--- src/rtl/riscv_pkg.sv ---
// Shared RISC-V core definitions: widths, NOP encoding, fetch FSM states.
// HALT is reachable only when FETCH_ALIGN_CHECK_EN is defined.
package riscv_pkg;

  localparam int          XLEN     = 32;
  localparam logic [31:0] NOP      = 32'h0000_0013;
  localparam logic [31:0] PC_RESET = 32'h0000_0000;

  typedef enum logic [1:0] {
    REQ      = 2'd0,
    ESPERA   = 2'd1,
    DESCARTA = 2'd2,
    HALT     = 2'd3
  } fetch_state_t;

endpackage

--- src/rtl/busca_instrucao_if.sv ---
// Instruction memory bus between fetch (master) and memory (slave).
// One request pulse, one later ack strobe carrying the word.
interface busca_instrucao_if #(
  parameter int XLEN = riscv_pkg::XLEN
);

  logic            mem_req;
  logic [XLEN-1:0] mem_addr;
  logic            mem_ack;
  logic [31:0]     mem_rdata;

  modport master (
    output mem_req,
    output mem_addr,
    input  mem_ack,
    input  mem_rdata
  );

  modport slave (
    input  mem_req,
    input  mem_addr,
    output mem_ack,
    output mem_rdata
  );

endinterface

--- src/rtl/busca_instrucao.sv ---
// Fetch stage: PC, single-outstanding memory request, one-entry output buffer.
// FETCH_ALIGN_CHECK_EN adds erro_alinh and halts on misaligned redirects.
module busca_instrucao #(
  parameter int              XLEN     = riscv_pkg::XLEN,
  parameter logic [XLEN-1:0] PC_RESET = riscv_pkg::PC_RESET
) (
  input  logic                clk,
  input  logic                rst,
`ifdef FETCH_ALIGN_CHECK_EN
  output logic                erro_alinh,
`endif
  busca_instrucao_if.master   mem,
  input  logic                redir_valid,
  input  logic [XLEN-1:0]     redir_pc,
  output logic                instr_valid,
  input  logic                instr_ready,
  output logic [31:0]         instrucao,
  output logic [XLEN-1:0]     instr_pc
);

  import riscv_pkg::*;

  fetch_state_t    state;
  fetch_state_t    state_n;
  logic [XLEN-1:0] pc;
  logic [XLEN-1:0] pc_n;
  logic [XLEN-1:0] req_pc;
  logic            free;
  logic            redir;
  logic            bad;
  logic            req;
  logic            load;

  assign mem.mem_req  = req && !rst;
  assign mem.mem_addr = pc;

  always_comb begin
    free    = !instr_valid || instr_ready;
    redir   = redir_valid && (state != HALT);
`ifdef FETCH_ALIGN_CHECK_EN
    bad     = redir && (redir_pc[1:0] != 2'b00);
`else
    bad     = 1'b0;
`endif
    state_n = state;
    pc_n    = pc;
    req     = 1'b0;
    load    = 1'b0;
    if (redir) begin
      pc_n = redir_pc & ~{{(XLEN-2){1'b0}}, 2'b11};
      unique case (state)
        ESPERA,
        DESCARTA: state_n = mem.mem_ack ? REQ : DESCARTA;
        default:  state_n = state;
      endcase
      if (bad)
        state_n = HALT;
    end else begin
      unique case (state)
        REQ: begin
          if (free) begin
            req     = 1'b1;
            pc_n    = pc + XLEN'(4);
            state_n = ESPERA;
          end
        end
        ESPERA: begin
          if (mem.mem_ack) begin
            load    = 1'b1;
            state_n = REQ;
          end
        end
        DESCARTA: begin
          if (mem.mem_ack)
            state_n = REQ;
        end
        HALT: state_n = HALT;
      endcase
    end
  end

  always_ff @(posedge clk) begin
    if (rst) begin
      pc          <= PC_RESET;
      state       <= REQ;
      req_pc      <= '0;
      instr_valid <= 1'b0;
      instrucao   <= NOP;
      instr_pc    <= '0;
    end else begin
      pc    <= pc_n;
      state <= state_n;
      if (req)
        req_pc <= pc;
      // a redirect flushes the buffer even if decode is ready
      if (redir) begin
        instr_valid <= 1'b0;
      end else if (load) begin
        instr_valid <= 1'b1;
        instrucao   <= mem.mem_rdata;
        instr_pc    <= req_pc;
      end else if (instr_valid && instr_ready) begin
        instr_valid <= 1'b0;
      end
    end
  end

`ifdef FETCH_ALIGN_CHECK_EN
  always_ff @(posedge clk) begin
    if (rst)
      erro_alinh <= 1'b0;
    else if (bad)
      erro_alinh <= 1'b1;
  end
`endif

endmodule

--- src/flat_wrapper.sv ---
// flat-port wrapper written by rule: the top's interface ports become plain ports
module busca_instrucao_flat import riscv_pkg::*;
#(
  parameter int              XLEN     = riscv_pkg::XLEN,
  parameter logic [XLEN-1:0] PC_RESET = riscv_pkg::PC_RESET
)
  (clk, rst, redir_valid, redir_pc, instr_valid, instr_ready, instrucao, instr_pc, mem_mem_req, mem_mem_addr, mem_mem_ack, mem_mem_rdata);
  busca_instrucao_if #(.XLEN(XLEN)) mem_i ();
  input  logic clk;
  input  logic rst;
  input  logic redir_valid;
  input  logic [XLEN-1:0] redir_pc;
  output logic instr_valid;
  input  logic instr_ready;
  output logic [31:0] instrucao;
  output logic [XLEN-1:0] instr_pc;
  output wire logic [$bits(mem_i.mem_req)-1:0] mem_mem_req;
  output wire logic [$bits(mem_i.mem_addr)-1:0] mem_mem_addr;
  input wire logic [$bits(mem_i.mem_ack)-1:0] mem_mem_ack;
  input wire logic [$bits(mem_i.mem_rdata)-1:0] mem_mem_rdata;
  assign mem_mem_req = mem_i.mem_req;
  assign mem_mem_addr = mem_i.mem_addr;
  assign mem_i.mem_ack = mem_mem_ack;
  assign mem_i.mem_rdata = mem_mem_rdata;
  busca_instrucao #(.XLEN(XLEN), .PC_RESET(PC_RESET)) u_core (.clk(clk), .rst(rst), .mem(mem_i), .redir_valid(redir_valid), .redir_pc(redir_pc), .instr_valid(instr_valid), .instr_ready(instr_ready), .instrucao(instrucao), .instr_pc(instr_pc));
endmodule
--- config.mk ---
export PLATFORM = asap7
export DESIGN_NAME = busca_instrucao_flat
export DESIGN_NICKNAME = d
export VERILOG_FILES = /design/src/rtl/riscv_pkg.sv /design/src/rtl/busca_instrucao_if.sv /design/src/rtl/busca_instrucao.sv /design/src/flat_wrapper.sv
export SDC_FILE = /design/constraint.sdc
export NUM_CORES = 1
export LEC_CHECK = 0
export ABC_CLOCK_PERIOD_IN_PS = 587
export BUFFER_PORTS_ARGS = -buffer_cell BUFx2_ASAP7_75t_R
export CAP_MARGIN = 5
export CELL_PAD_IN_SITES_DETAIL_PLACEMENT = 0
export CELL_PAD_IN_SITES_GLOBAL_PLACEMENT = 1
export CORE_ASPECT_RATIO = 1.1
export CORE_MARGIN = 1
export CORE_UTILIZATION = 42
export CORNER = WC
export DETAILED_ROUTE_END_ITERATION = 8
export PLACE_DENSITY = 0.87
export SYNTH_ARGS = -nofsm -noshare
export SYNTH_HDL_FRONTEND = slang
export SYNTH_SLANG_ARGS = --single-unit
--- constraint.sdc ---
# times in ps, capacitances in fF
create_clock -name clk -period 587 [get_ports clk]
set_input_delay 88.05 -clock clk [delete_from_list [all_inputs] [get_ports clk]]
set_output_delay 88.05 -clock clk [all_outputs]
set_load 1 [all_outputs]
-- After elaboration in Yosys (flattened, before gate mapping)
Index checks and enable logic that the tools add are counted.
- register bits after elaboration: 131
- output and inout bits: 98
- logic and storage cells: 49
- add/subtract/negate cells: 1
- equal/unequal tests: 7
- muxes and demuxes: 17
- bitwise gates (word level): 1
- reductions and logical operators: 16
- operators with widths (cell ; number):
    32-bit 2-to-1 mux ; 3
    32-bit by 3-bit adder with 32-bit output (second input constant) ; 1
    2-bit 2-to-1 mux ; 5
    1-bit 2-to-1 mux ; 8
    3-bit by 1-bit inequality test with 1-bit output (second input constant) ; 2
    2-bit one-hot mux with 3 select lines ; 1
    2-bit AND reduction ; 3
    2-bit nonzero test ; 3
    2-bit equality test (second input constant) ; 2
    2-bit inequality test (second input constant) ; 2
    2-bit OR reduction ; 2
    1-bit logical AND ; 3
    3-bit AND reduction ; 1
    2-bit by 1-bit equality test with 1-bit output (second input constant) ; 1
    1-bit zero test ; 2
    2-bit zero test ; 1
    1-bit logical OR ; 1
    1-bit inverter ; 1

-- Longest topological paths before layout
Gate-level depths: netlist of run 1.
- depth after elaboration: 6
- gate-level depth with buffers: 8
- gate-level depth less buffers: 6

-- Worst setup path after synthesis of run 1
OpenSTA, ideal clock, no wires.
- path type: register to register
- from: register u_core.pc[5], in the netlist u_core.mem.mem_addr[5]
- to: register u_core.pc[29], in the netlist u_core.mem.mem_addr[29]
- arrival time: 483.4 ps
- setup slack: 73.7 ps
- stages on the path, launching flop included: 8
- clock period less this slack: 513.3 ps
- cells stage by stage: DFFHQNx1 > OR5x2 > OR4x1 > BUFx6f > OR3x2 > OR4x1 > OA211x2 > AOI21x1
- longest elaborated chain between the ends: 4
- RTL lines (item ; RTL line ; source):
    from (decl) ; busca_instrucao.sv:25 ; logic [XLEN-1:0] pc;
    from (signal assigned) ; busca_instrucao.sv:91 ; pc <= pc_n;
    32-bit by 3-bit adder with 32-bit output ; busca_instrucao.sv:63 ; pc_n = pc + XLEN'(4);
    32-bit 2-to-1 mux ; busca_instrucao.sv:61 ; if (free) begin
    32-bit 2-to-1 mux ; busca_instrucao.sv:59 ; unique case (state)
    32-bit 2-to-1 mux ; busca_instrucao.sv:49 ; if (redir) begin
Every way passes these cells. The select of a mux whose other input is x is not followed.
A chain may end at the register's enable or synchronous reset.

-- Final worst setup path of run 1
Ends and elaborated chain as after synthesis.

==> run summary, run 1 <==
The run finished with clean final reports. The final routed wire length divided by cell count is 2.00 um. The number of global-route vias before repair came out at roughly 5.8k.

Buffers placed on the I/O ports in this run total 160. TritonCTS built the clock tree. The post-synthesis instance total came out at 757. The power per cell area is 5070 nW/um2. The final max-slew violation count came out at 0. The hold-critical path depth came out at 3.

The maximum clock frequency came out at 1.82 GHz. In this run the clock root is driven by a BUFx4_ASAP7_75t_R. STA classifies the critical path endpoint as a flop. The clock insertion delay at the later pin of the skew report came out at 122 ps. Setup repair after global routing left no endpoint under its margin. STA puts the critical path data arrival time at 645 ps.

Counting flops and latches in the post-synthesis netlist gives 125. The layout-stage area growth over the synthesis result came out at 12.6%. The share of total power dissipated in the clock network is 0.439.

The leakage power total came out at 1330 nW. The placed instances occupy a cell area of 94.9 um2. The area of the core came out at 210 um2. The number of warning messages in the yosys log is 1. The highest ir drop seen on vdd is approximately 2.2 mV. The repair_antennas step left the layout with diodes totalling 0. Across all hold checks on the routed design, the worst slack comes to 6.94 ps.

The category of the worst setup path launch point is a flop. The number of max-cap violations came out at 0. The sum of routed wire length over all layers is around 1.9 mm.

The finished layout holds 930 standard cells, fillers aside. Of the synthesized area, sequential elements account for 0.407. In this run the remaining antenna-violating nets after routing total 0. The biggest area consumer among synthesized cells is DFFHQNx1_ASAP7_75t_R. At the pin with the least slew margin, the transition time is 200 ps. Entering global routing, the biggest net connects 117 pins. The global-route wire length before repair is 2.88 mm. The worst slew margin relative to its limit came out at 0.375. The top-level port count is 167. The share of cells above drive strength 1 came out at 0.458. The final critical path time including I/O delays and setup is 550 ps. The clock passes through at most 2 buffers.

The share of Yosys cell area claimed by the top area cell type came out at 0.407. By area the synthesized netlist is led by DFFHQNx1_ASAP7_75t_R 41%, BUFx2_ASAP7_75t_R 12%, OA211x2_ASAP7_75t_R 12%. The accumulated negative setup slack came out at 0 ps. The clock transition time at the flip-flop clock pins of the worst setup and hold paths came out at 21 ps. The average instance area after synthesis came out at 0.118 um2. The overall via count from detail_route is 6,269. The net load switching power came out at between 100 and 150 uW. The highest fanout seen on the critical path came out at 9. Setup violations remaining at the end of the flow were counted as 0. The internal cell power came out at slightly below 400 uW. The required arrival time at the worst endpoint came out at 682 ps. Buffers inserted during clock tree synthesis total 17. The proportion of power drawn by combinational gates is 0.128. The type of the tightest min-delay check is input pin to flop. The total DRC errors in the routed layout came out at 0. The HPWL after detailed placement came out at 1.30 mm. The share of total power dissipated in sequential elements is 0.433.

The distinct cell type count of the synthesized netlist came out at 30. In the finished design, the share of the clock period the worst path needs comes to 0.937. The final net count is approximately 880.

The number of fill cells came out at 1,140. Between clock sinks in the finished design, the worst skew comes to roughly 7.5 ps. The floorplan step defined a die boundary enclosing approximately 280 um2. The multi-input combinational cells in the finished layout cover a total of 36.6 um2. The H-tree depth reported by CTS is 4. The worst register-to-register path has a depth of 6. The total non-filler cell area in the finished layout came out at between 100 and 150 um2. From left edge to right edge, the die measures approximately 16 um. The final standard cell utilization of the core is 0.481.

The switching power share of the total is 0.225. The mapped cell area came out at 89.6 um2. Global routing finished with a remaining overflow of 0. The number of iterations in the first detailed-routing pass is 4. The die extent in y is approximately 17 um. In this run, the number of DRC markers left after iteration 0 of detailed routing was 179. The total routing usage reported by global routing is 0.0820. The final count of hold timing violations came out at 0.

The initial cell density of the core came out at 0.427. Timing analysis after detailed placement gives a worst setup slack of 45.3 ps. The worst-case setup margin in the final layout is 36.9 ps. Power comes to 511 uW. The total clock sinks is roughly 130.

Routability-driven placement finished with a final weighted congestion of 0.530. The register cell area after layout is roughly 36 um2. The cell count after placement is approximately 900.

The post-detailed-route via-to-cell ratio is 6.74. The floorplan has 56 rows. The category of the critical setup timing path is flop to flop.
## repair_timing
item,in CTS,in global routing
setup buffers,0,0
setup endpoints to repair,0,1
hold buffers,1,0
hold endpoints to repair,1,0
resized for setup,0,1
## sequential cells by signal, summed over array words and instances, names as in the netlist
name,count
u_core.instr_pc,30
u_core.instr_valid,1
u_core.state,2
u_core.instrucao,32
u_core.mem.mem_addr,30
u_core.req_pc,30
## synth_stat cells
| library cell | number |
|---|---|
| AND3x1_ASAP7_75t_R | 12 |
| AOI21x1_ASAP7_75t_R | 2 |
| OR3x1_ASAP7_75t_R | 25 |
| OR2x4_ASAP7_75t_R | 3 |
| OR4x1_ASAP7_75t_R | 13 |
| AOI211x1_ASAP7_75t_R | 2 |
| TIELOx1_ASAP7_75t_R | 1 |
| AO22x2_ASAP7_75t_R | 1 |
| OA211x2_ASAP7_75t_R | 91 |
| OR2x2_ASAP7_75t_R | 32 |
| BUFx2_ASAP7_75t_R | 146 |
| AO32x1_ASAP7_75t_R | 11 |
| NOR2x1_ASAP7_75t_R | 8 |
| AND4x1_ASAP7_75t_R | 1 |
| OA21x2_ASAP7_75t_R | 15 |
| AO21x1_ASAP7_75t_R | 41 |
| NAND2x1_ASAP7_75t_R | 47 |
| OR3x2_ASAP7_75t_R | 1 |
| OAI21x1_ASAP7_75t_R | 7 |
| INVx1_ASAP7_75t_R | 129 |
| OR4x2_ASAP7_75t_R | 2 |
| XNOR2x2_ASAP7_75t_R | 8 |
| AO221x1_ASAP7_75t_R | 1 |
| AND2x2_ASAP7_75t_R | 12 |
| AO222x2_ASAP7_75t_R | 1 |
| OR5x1_ASAP7_75t_R | 3 |
| DFFHQNx1_ASAP7_75t_R | 125 |
| OR5x2_ASAP7_75t_R | 1 |
| AO22x1_ASAP7_75t_R | 15 |
| BUFx6f_ASAP7_75t_R | 1 |
## critical path, cell delays in order, from the launching register on
cell                  delay [ps]
DFFHQNx1_ASAP7_75t_R          94
OR5x2_ASAP7_75t_R            104
OR4x1_ASAP7_75t_R            100
OR3x2_ASAP7_75t_R             83
OR4x1_ASAP7_75t_R             61
OA211x2_ASAP7_75t_R           59
AOI21x1_ASAP7_75t_R           18
## kinds of logic after synthesis
kind of cell,after synthesis,share of synthesized area
AO/OA/AOI/OAI,187,0.233
XOR/XNOR,8,0.0143
buffers and inverters,276,0.183
flip-flops,125,0.407
other,1,0.000488
AND/OR/NAND/NOR,160,0.162
## power by group through the flow
stage | Combinational (mW) | Sequential [mW] | Clock [mW]
3_3_place_gp | 0.0649 | 0.228 | 0
3_5_place_dp | 0.0651 | 0.228 | 0
6_report | 0.0653 | 0.222 | 0.224
2_1_floorplan | 0.0556 | 0.227 | 0
4_1_cts | 0.0655 | 0.222 | 0.227
5_1_grt | 0.0693 | 0.222 | 0.233
## routing by layer
metal	GRT usage	part of all wire	vias up	routed length (um)
M7	0	0	-	0
M6	0	0	2	0
M1	-	-	2503	-
M2	0.184	0.38	3275	707
M4	0.0370	0.11	118	195
M5	0.0382	0.065	6	121
M3	0.148	0.45	365	831
## final timing paths
| kind | start | slack, ps | to |
|---|---|---|---|
| worst max-delay path | u_core.mem.mem_addr[5] | 37 | u_core.mem.mem_addr[29] |
| worst min-delay path | redir_pc[29] | 7 | u_core.mem.mem_addr[29] |
| worst max register to register | u_core.mem.mem_addr[5] | 37 | u_core.mem.mem_addr[29] |
| worst min register to register | u_core.req_pc[2] | 91 | u_core.req_pc[2] |
## layout by cell type (no fill, tap or decap), types with 12 or more instances in the layout
cell | synthesis | final
OA211x2_ASAP7_75t_R | 91 | 91
AO22x1_ASAP7_75t_R | 15 | 15
OA21x2_ASAP7_75t_R | 15 | 15
OR3x1_ASAP7_75t_R | 25 | 25
BUFx2_ASAP7_75t_R | 146 | 172
DFFHQNx1_ASAP7_75t_R | 125 | 125
BUFx10_ASAP7_75t_R | 0 | 18
INVx1_ASAP7_75t_R | 129 | 127
AND2x2_ASAP7_75t_R | 12 | 12
AO21x1_ASAP7_75t_R | 41 | 41
OR4x1_ASAP7_75t_R | 13 | 13
OR2x2_ASAP7_75t_R | 32 | 32
NAND2x1_ASAP7_75t_R | 47 | 47
## area by class of cell
type,count,area share
multi-input combinational,355,0.363
sequential,125,0.361
timing repair buffer,174,0.130
inverter,129,0.0564
clock buffer,29,0.0532
tap,112,0.0324
tie,4,0.00173
clock inverter,2,0.00145
No activity file was read; power rests on OpenSTA's default activity.
==> run 2: changes to the inputs <==
CTS_BUF_LIST = BUFx16f_ASAP7_75t_R   (was unset)
==> run summary, run 2 (synthesized netlist as in run 1, its figures left out) <==
The sum of routed wire length over all layers is between 1.5 and 2 mm. The floorplan has 56 rows. The library cell used most frequently in the layout, excluding fill and tap cells, is BUFx2_ASAP7_75t_R.

The die extent in y is 17.3 um. The area of the core is 210 um2. The number of hold buffers added after CTS was 0.

The flow ran to the end, and the final reports show no timing, DRC or antenna violations. The buffer type at the clock tree root is BUFx16f_ASAP7_75t_R. The die area came out at 276 um2. The number of inserted diodes is 0.

The HPWL after detailed placement is 1.30 mm. In this run the worst path has a maximum fanout of 9. The die extent in x is 15.9 um. Entering global routing, the biggest net connects 117 pins. The number of setup buffers added after CTS is 0.

The highest ir drop seen on vdd is 2.31 mV. The final routed wire length divided by cell count is approximately 2.0 um. Data arrives at the worst endpoint at between 600 and 700 ps. Setup violations remaining at the end of the flow were counted as 0. The accumulated negative setup slack is 0 ps.

Counting the buffers created by CTS gives 17. The share of the cycle needed by the critical path after routing is 0.932. The clock insertion delay at the later pin of the skew report is between 80 and 90 ps.

Setup repair after global routing left no endpoint under its margin. The routability congestion estimate from global placement came out at 0.530. For this design, the slowest cell found on the critical path is OR5x2_ASAP7_75t_R.

At the worst endpoint, the required time is 641 ps. The amount of wire on M4 after detailed routing came out at 206 um. The leakage power total is approximately 1400 nW. For this run, design rule violations remaining after detail routing come to 0. The final max-slew violation count was 0. In the layout the commonest cells are 166 x BUFx2_ASAP7_75t_R, 132 x INVx1_ASAP7_75t_R, 125 x DFFHQNx1_ASAP7_75t_R, 91 x OA211x2_ASAP7_75t_R, 47 x NAND2x1_ASAP7_75t_R. The top-level port count came out at about 170. The first global-routing pass estimated approximately 2.9 mm of wire. In this run the worst hold path is classified as input pin to flop. On the critical path the largest part of the delay comes from simple AND/OR/NAND/NOR gates. The final global-route overflow total is 0. The final count of hold timing violations is 0. TritonCTS built the clock tree. Compared with the post-synthesis result, the final layout area differs by 13.9%. The worst clock skew is 7.25 ps.

Max-cap violations in this run came to 0. The H-tree depth reported by CTS is 4. The final critical path time including I/O delays and setup came out at 547 ps. More flip-flops sit in one register than any other, and that register is u_core.instrucao. Across every metal layer, demand over resource in global routing totals 0.0827. In this run the remaining antenna-violating nets after routing total 0. The total clock sinks came out at 125. The minimum hold slack is 42.1 ps.

STA classifies the critical path endpoint as a flop. The signal on the critical path passes through OR5x2, OR4x1, OR3x2, OR4x1, OA211x2, AOI21x1. The worst slew margin relative to its limit came out at 0.386. The count of buffer and inverter cells on the critical path is 0. On the worst path, the slowest cell contributes a delay of about 100 ps.

The worst setup path is launched from a flop. Input and output buffers added on the ports amount to between 150 and 200. The maximum clock frequency came out at about 1.8 GHz. After the last flow step, the layout net total stands at 874.

The number of iterations in the first detailed-routing pass came out at 4. The setup path with the least slack is of type flop to flop. The maximum clock insertion buffer count came out at 2.

Of the cells placed in the final design, the portion with a size suffix greater than 1 is 0.450. The number of fill cells came out at 1,129. The M3 layer wire length in the routed design came out at 827 um.

In this run, post-CTS repair resized a total of 0 instances. The placed cell area is 94.9 um2. The detailed router's first-iteration violation count is 157. The power per cell area is 5440 nW/um2. After detailed routing, the wire length on M2 is 706 um. The number of global-route vias before repair is 5,825. The post-detailed-route via-to-cell ratio is 6.79. The flip-flop count of the largest register after layout is 32. The overall via count from detail_route is 6,305.

For this configuration, the core starts out at a cell density of 0.427. Once layout is complete, the utilization of the core stands at 0.486. The pin slew with the least headroom to its limit is between 150 and 200 ps. The total non-filler cell area in the finished layout is 102 um2. The cell that appears most often on the critical path is OR4x1_ASAP7_75t_R. After clock tree synthesis, the clock-pin slew on the worst setup and hold paths is 16 ps.
run 2: changes by cell type in the layout (fill, tap and decap cells not counted), sizes merged:
cell / delta
INV: +10
BUF: -11
run 2: per-stage QoR:
step | std cells | worst slack (ps) | total power [mW]
global route | 929 | 28.1 | 0.569
detailed placement | 897 | 45.3 | 0.293
CTS | 928 | 39.6 | 0.557
global placement | 897 | 48.1 | 0.293
floorplan | 760 | 73.7 | 0.283
finish | 929 | 40.1 | 0.555
run 2: worst register-to-register path, stage delays in order (launching register included):
cell and delay [ps]:
DFFHQNx1_ASAP7_75t_R 92, OR5x2_ASAP7_75t_R 105, OR4x1_ASAP7_75t_R 101, OR3x2_ASAP7_75t_R 85, OR4x1_ASAP7_75t_R 61, OA211x2_ASAP7_75t_R 58
AOI21x1_ASAP7_75t_R 19
run 2: where the power goes:
part | total [mW] | switching (mW) | internal, mW
Combinational | 0.0653 | 0.0306 | 0.0338
Sequential | 0.223 | 0.00683 | 0.216
Clock | 0.267 | 0.0904 | 0.176
Total | 0.555 | 0.128 | 0.426
run 2: path summary, 6_finish.rpt:
path	startpoint	endpoint	slack (ps)	cells after the start
setup / recovery	u_core.mem.mem_addr[5]	u_core.mem.mem_addr[29]	40	6
hold / removal	redir_pc[7]	u_core.mem.mem_addr[7]	42	2
setup reg to reg	u_core.mem.mem_addr[5]	u_core.mem.mem_addr[29]	40	6
hold reg to reg	u_core.req_pc[2]	u_core.req_pc[2]	91	1
run 2: layer usage:
layer  vias to the layer above  share of wire  GRT usage
M5                           2          0.067     0.0390
M2                        3284           0.38      0.184
M1                        2501              -          -
M3                         395           0.44      0.148
M7                           -              0          0
M6                           0              0          0
M4                         123           0.11     0.0397
run 2: final cells by class:
type | count | area, um2 | area share
multi-input cells | 355 | 36.6 | 0.359
repair buffers | 173 | 13.1 | 0.128
clock inverters | 12 | 0.656 | 0.00643
inverters | 129 | 5.69 | 0.0557
flip-flops and latches | 125 | 36.5 | 0.357
tie cells | 4 | 0.175 | 0.00172
well taps | 112 | 3.27 | 0.0320
clock buffers | 19 | 6.09 | 0.0597
==> run 3: changes to the inputs <==
HOLD_SLACK_MARGIN = 12.0   (was unset)
PLACE_DENSITY = 0.86   (was 0.87)
RECOVER_POWER = 100   (was unset)
==> run summary, run 3 (synthesized netlist as in run 1, its figures left out) <==
Traced cell by cell, the critical path runs through OA211x2, BUFx2, AND3x1, BUFx2. Entering global routing, the biggest net connects 56 pins. The overall via count from detail_route came out at between 6k and 7k.

The post-detailed-route count of antenna-violating nets is 0. In this run the clock root is driven by a BUFx16f_ASAP7_75t_R. The leakage power total came out at 1340 nW.

Dividing the detail-routed wire length by the instance count gives between 1.5 and 2 um. In this run the number of H-tree levels came out at 4. The number of global-route vias before repair came out at 5,779. The proportion of power drawn by combinational gates is 0.119. The die extent in x came out at 15.9 um. The quantity of hold-fixing buffers added after cts is 0. The accumulated negative setup slack is 0 ps. The total CTS buffers is 17. More flip-flops sit in one register than any other, and that register is u_core.instrucao.

The first TritonRoute pass finished after 4 iterations. The most prevalent standard cell on the critical path is BUFx2_ASAP7_75t_R. From synthesis to final layout, the design area changed by 13.2%. The number of rows in the core area is 56.

The final count of hold timing violations is 0. In the routed layout, each cell is associated on average with a via count of around 6.7. The category of the critical setup timing path is flop to primary output. The final critical path time including I/O delays and setup is 554 ps. The global-route wire length before repair came out at 2.86 mm. Of the total power, the clock network draws 0.471. The die area came out at 276 um2. The count of placed standard cells in the final layout, fillers left out is 928. The worst slew margin relative to its limit came out at -0.0894. VDD sags by at most around 2.3 mV. Across every metal layer, demand over resource in global routing totals 0.0818.

The final reports fail on max-slew violations. Post-CTS repair changed the size of 0 cells. TritonCTS built the clock tree. The worst hold path belongs to the class input pin to flop. Timing would allow up to 1.81 GHz. The routability congestion estimate from global placement came out at between 0.5 and 0.6. The flip-flop count of the largest register after layout is 32. The HPWL after detailed placement is 1.29 mm. The share of the cycle needed by the critical path after routing is 0.943. The clock insertion delay at the later pin of the skew report came out at 80 ps.

The maximum clock insertion buffer count came out at 2. The routed design has 1.84 mm of wire. The most frequent standard cell in the layout excluding fill and tap cells is BUFx2_ASAP7_75t_R. The worst setup path is launched from a flop. The number of inserted diodes is 0. The final global-route overflow total came out at 0.

The minimum hold slack came out at approximately 42 ps. The total DRC errors in the routed layout is 0. The area of the core came out at 210 um2.

The critical path contains buffers and inverters numbering 2 combined. Among cell families on the critical path, the largest total delay comes from buffers and inverters. The final max-slew violation count came out at 48. The power per cell area came out at 5370 nW/um2. The signal arrival time at the worst endpoint is 466 ps. The highest fanout seen on the critical path came out at 33. The number of setup violations in the final report came out at 0. The initial cell density of the core came out at 0.427. The number of post-CTS setup repair buffers came out at 0.

The run finished, with violations left. The share of cells above drive strength 1 is 0.453. The share of total power dissipated in sequential elements is 0.410. The internal cell power came out at 417 uW. The worst clock skew came out at 6.12 ps.

In the layout the commonest cells are 171 x BUFx2_ASAP7_75t_R, 129 x INVx1_ASAP7_75t_R, 125 x DFFHQNx1_ASAP7_75t_R, 91 x OA211x2_ASAP7_75t_R, 47 x NAND2x1_ASAP7_75t_R. CTS saw 125 sinks. The number of max-cap violations came out at 0. In this design, the stage delay of the slowest critical-path cell is 107 ps. The detailed router's first-iteration violation count came out at 130. The clock transition time at the flip-flop clock pins of the worst setup and hold paths is 15 ps.

Setup repair after global routing left no endpoint under its margin. In this run the power spent charging and discharging nets is 127 uW. STA classifies the critical path endpoint as a primary output. The die extent in y came out at 17.3 um. The required arrival time at the worst endpoint is 499 ps. Among all stages on the critical path, the largest delay is contributed by BUFx2_ASAP7_75t_R. The number of port buffers is 160. The final layout contains between 800 and 900 nets. The switching power share of the total came out at 0.232. At the pin with the least slew margin, the transition time is 349 ps. The top-level port count is between 150 and 200. The cell count after placement is 898. The final standard cell utilization of the core is 0.483.
==> run 3: layout make-up <==
type | instances | area [um2]
multi-input cells | 355 | 36.6
fillers | 1124 | 108
well taps | 112 | 3.27
clock inverters | 12 | 0.700
flip-flops and latches | 125 | 36.5
tie cells | 4 | 0.175
repair buffers | 173 | 12.7
inverters | 129 | 5.69
clock buffers | 18 | 5.77
==> run 3: power groups by stage <==
stage	registers [mW]	clock network, mW	logic, mW
floorplan	0.227	0	0.0556
global placement	0.228	0	0.0650
detailed placement	0.228	0	0.0652
CTS	0.223	0.259	0.0656
global route	0.224	0.266	0.0690
finish	0.223	0.257	0.0651
==> run 3: worst paths after layout <==
| kind | startpoint | to | slack (ps) | cells past startpoint |
|---|---|---|---|---|
| setup / recovery | u_core.state[0] | mem_mem_req | 33 | 4 |
| hold / removal | redir_pc[7] | u_core.mem.mem_addr[7] | 42 | 2 |
| setup reg to reg | u_core.mem.mem_addr[5] | u_core.mem.mem_addr[29] | 42 | 6 |
| hold reg to reg | u_core.req_pc[2] | u_core.req_pc[2] | 92 | 1 |
==> run 3: per-layer routing <==
layer  track usage  routed length [um]  part of all wire
M2           0.184                 708              0.38
M6               0                   0                 0
M5          0.0402                 119             0.065
M4          0.0320                 187              0.10
M7               0                   0                 0
M3           0.149                 828              0.45
==> run 3: per-stage QoR <==
stage | power, mW | worst slack, ps | cell area, um2
2_1_floorplan | 0.283 | 73.7 | 89.7
3_5_place_dp | 0.293 | 47.6 | 95.0
6_report | 0.545 | 33.3 | 101
4_1_cts | 0.548 | 44.6 | 101
5_1_grt | 0.559 | 18.0 | 101
3_3_place_gp | 0.293 | 50.4 | 95.0
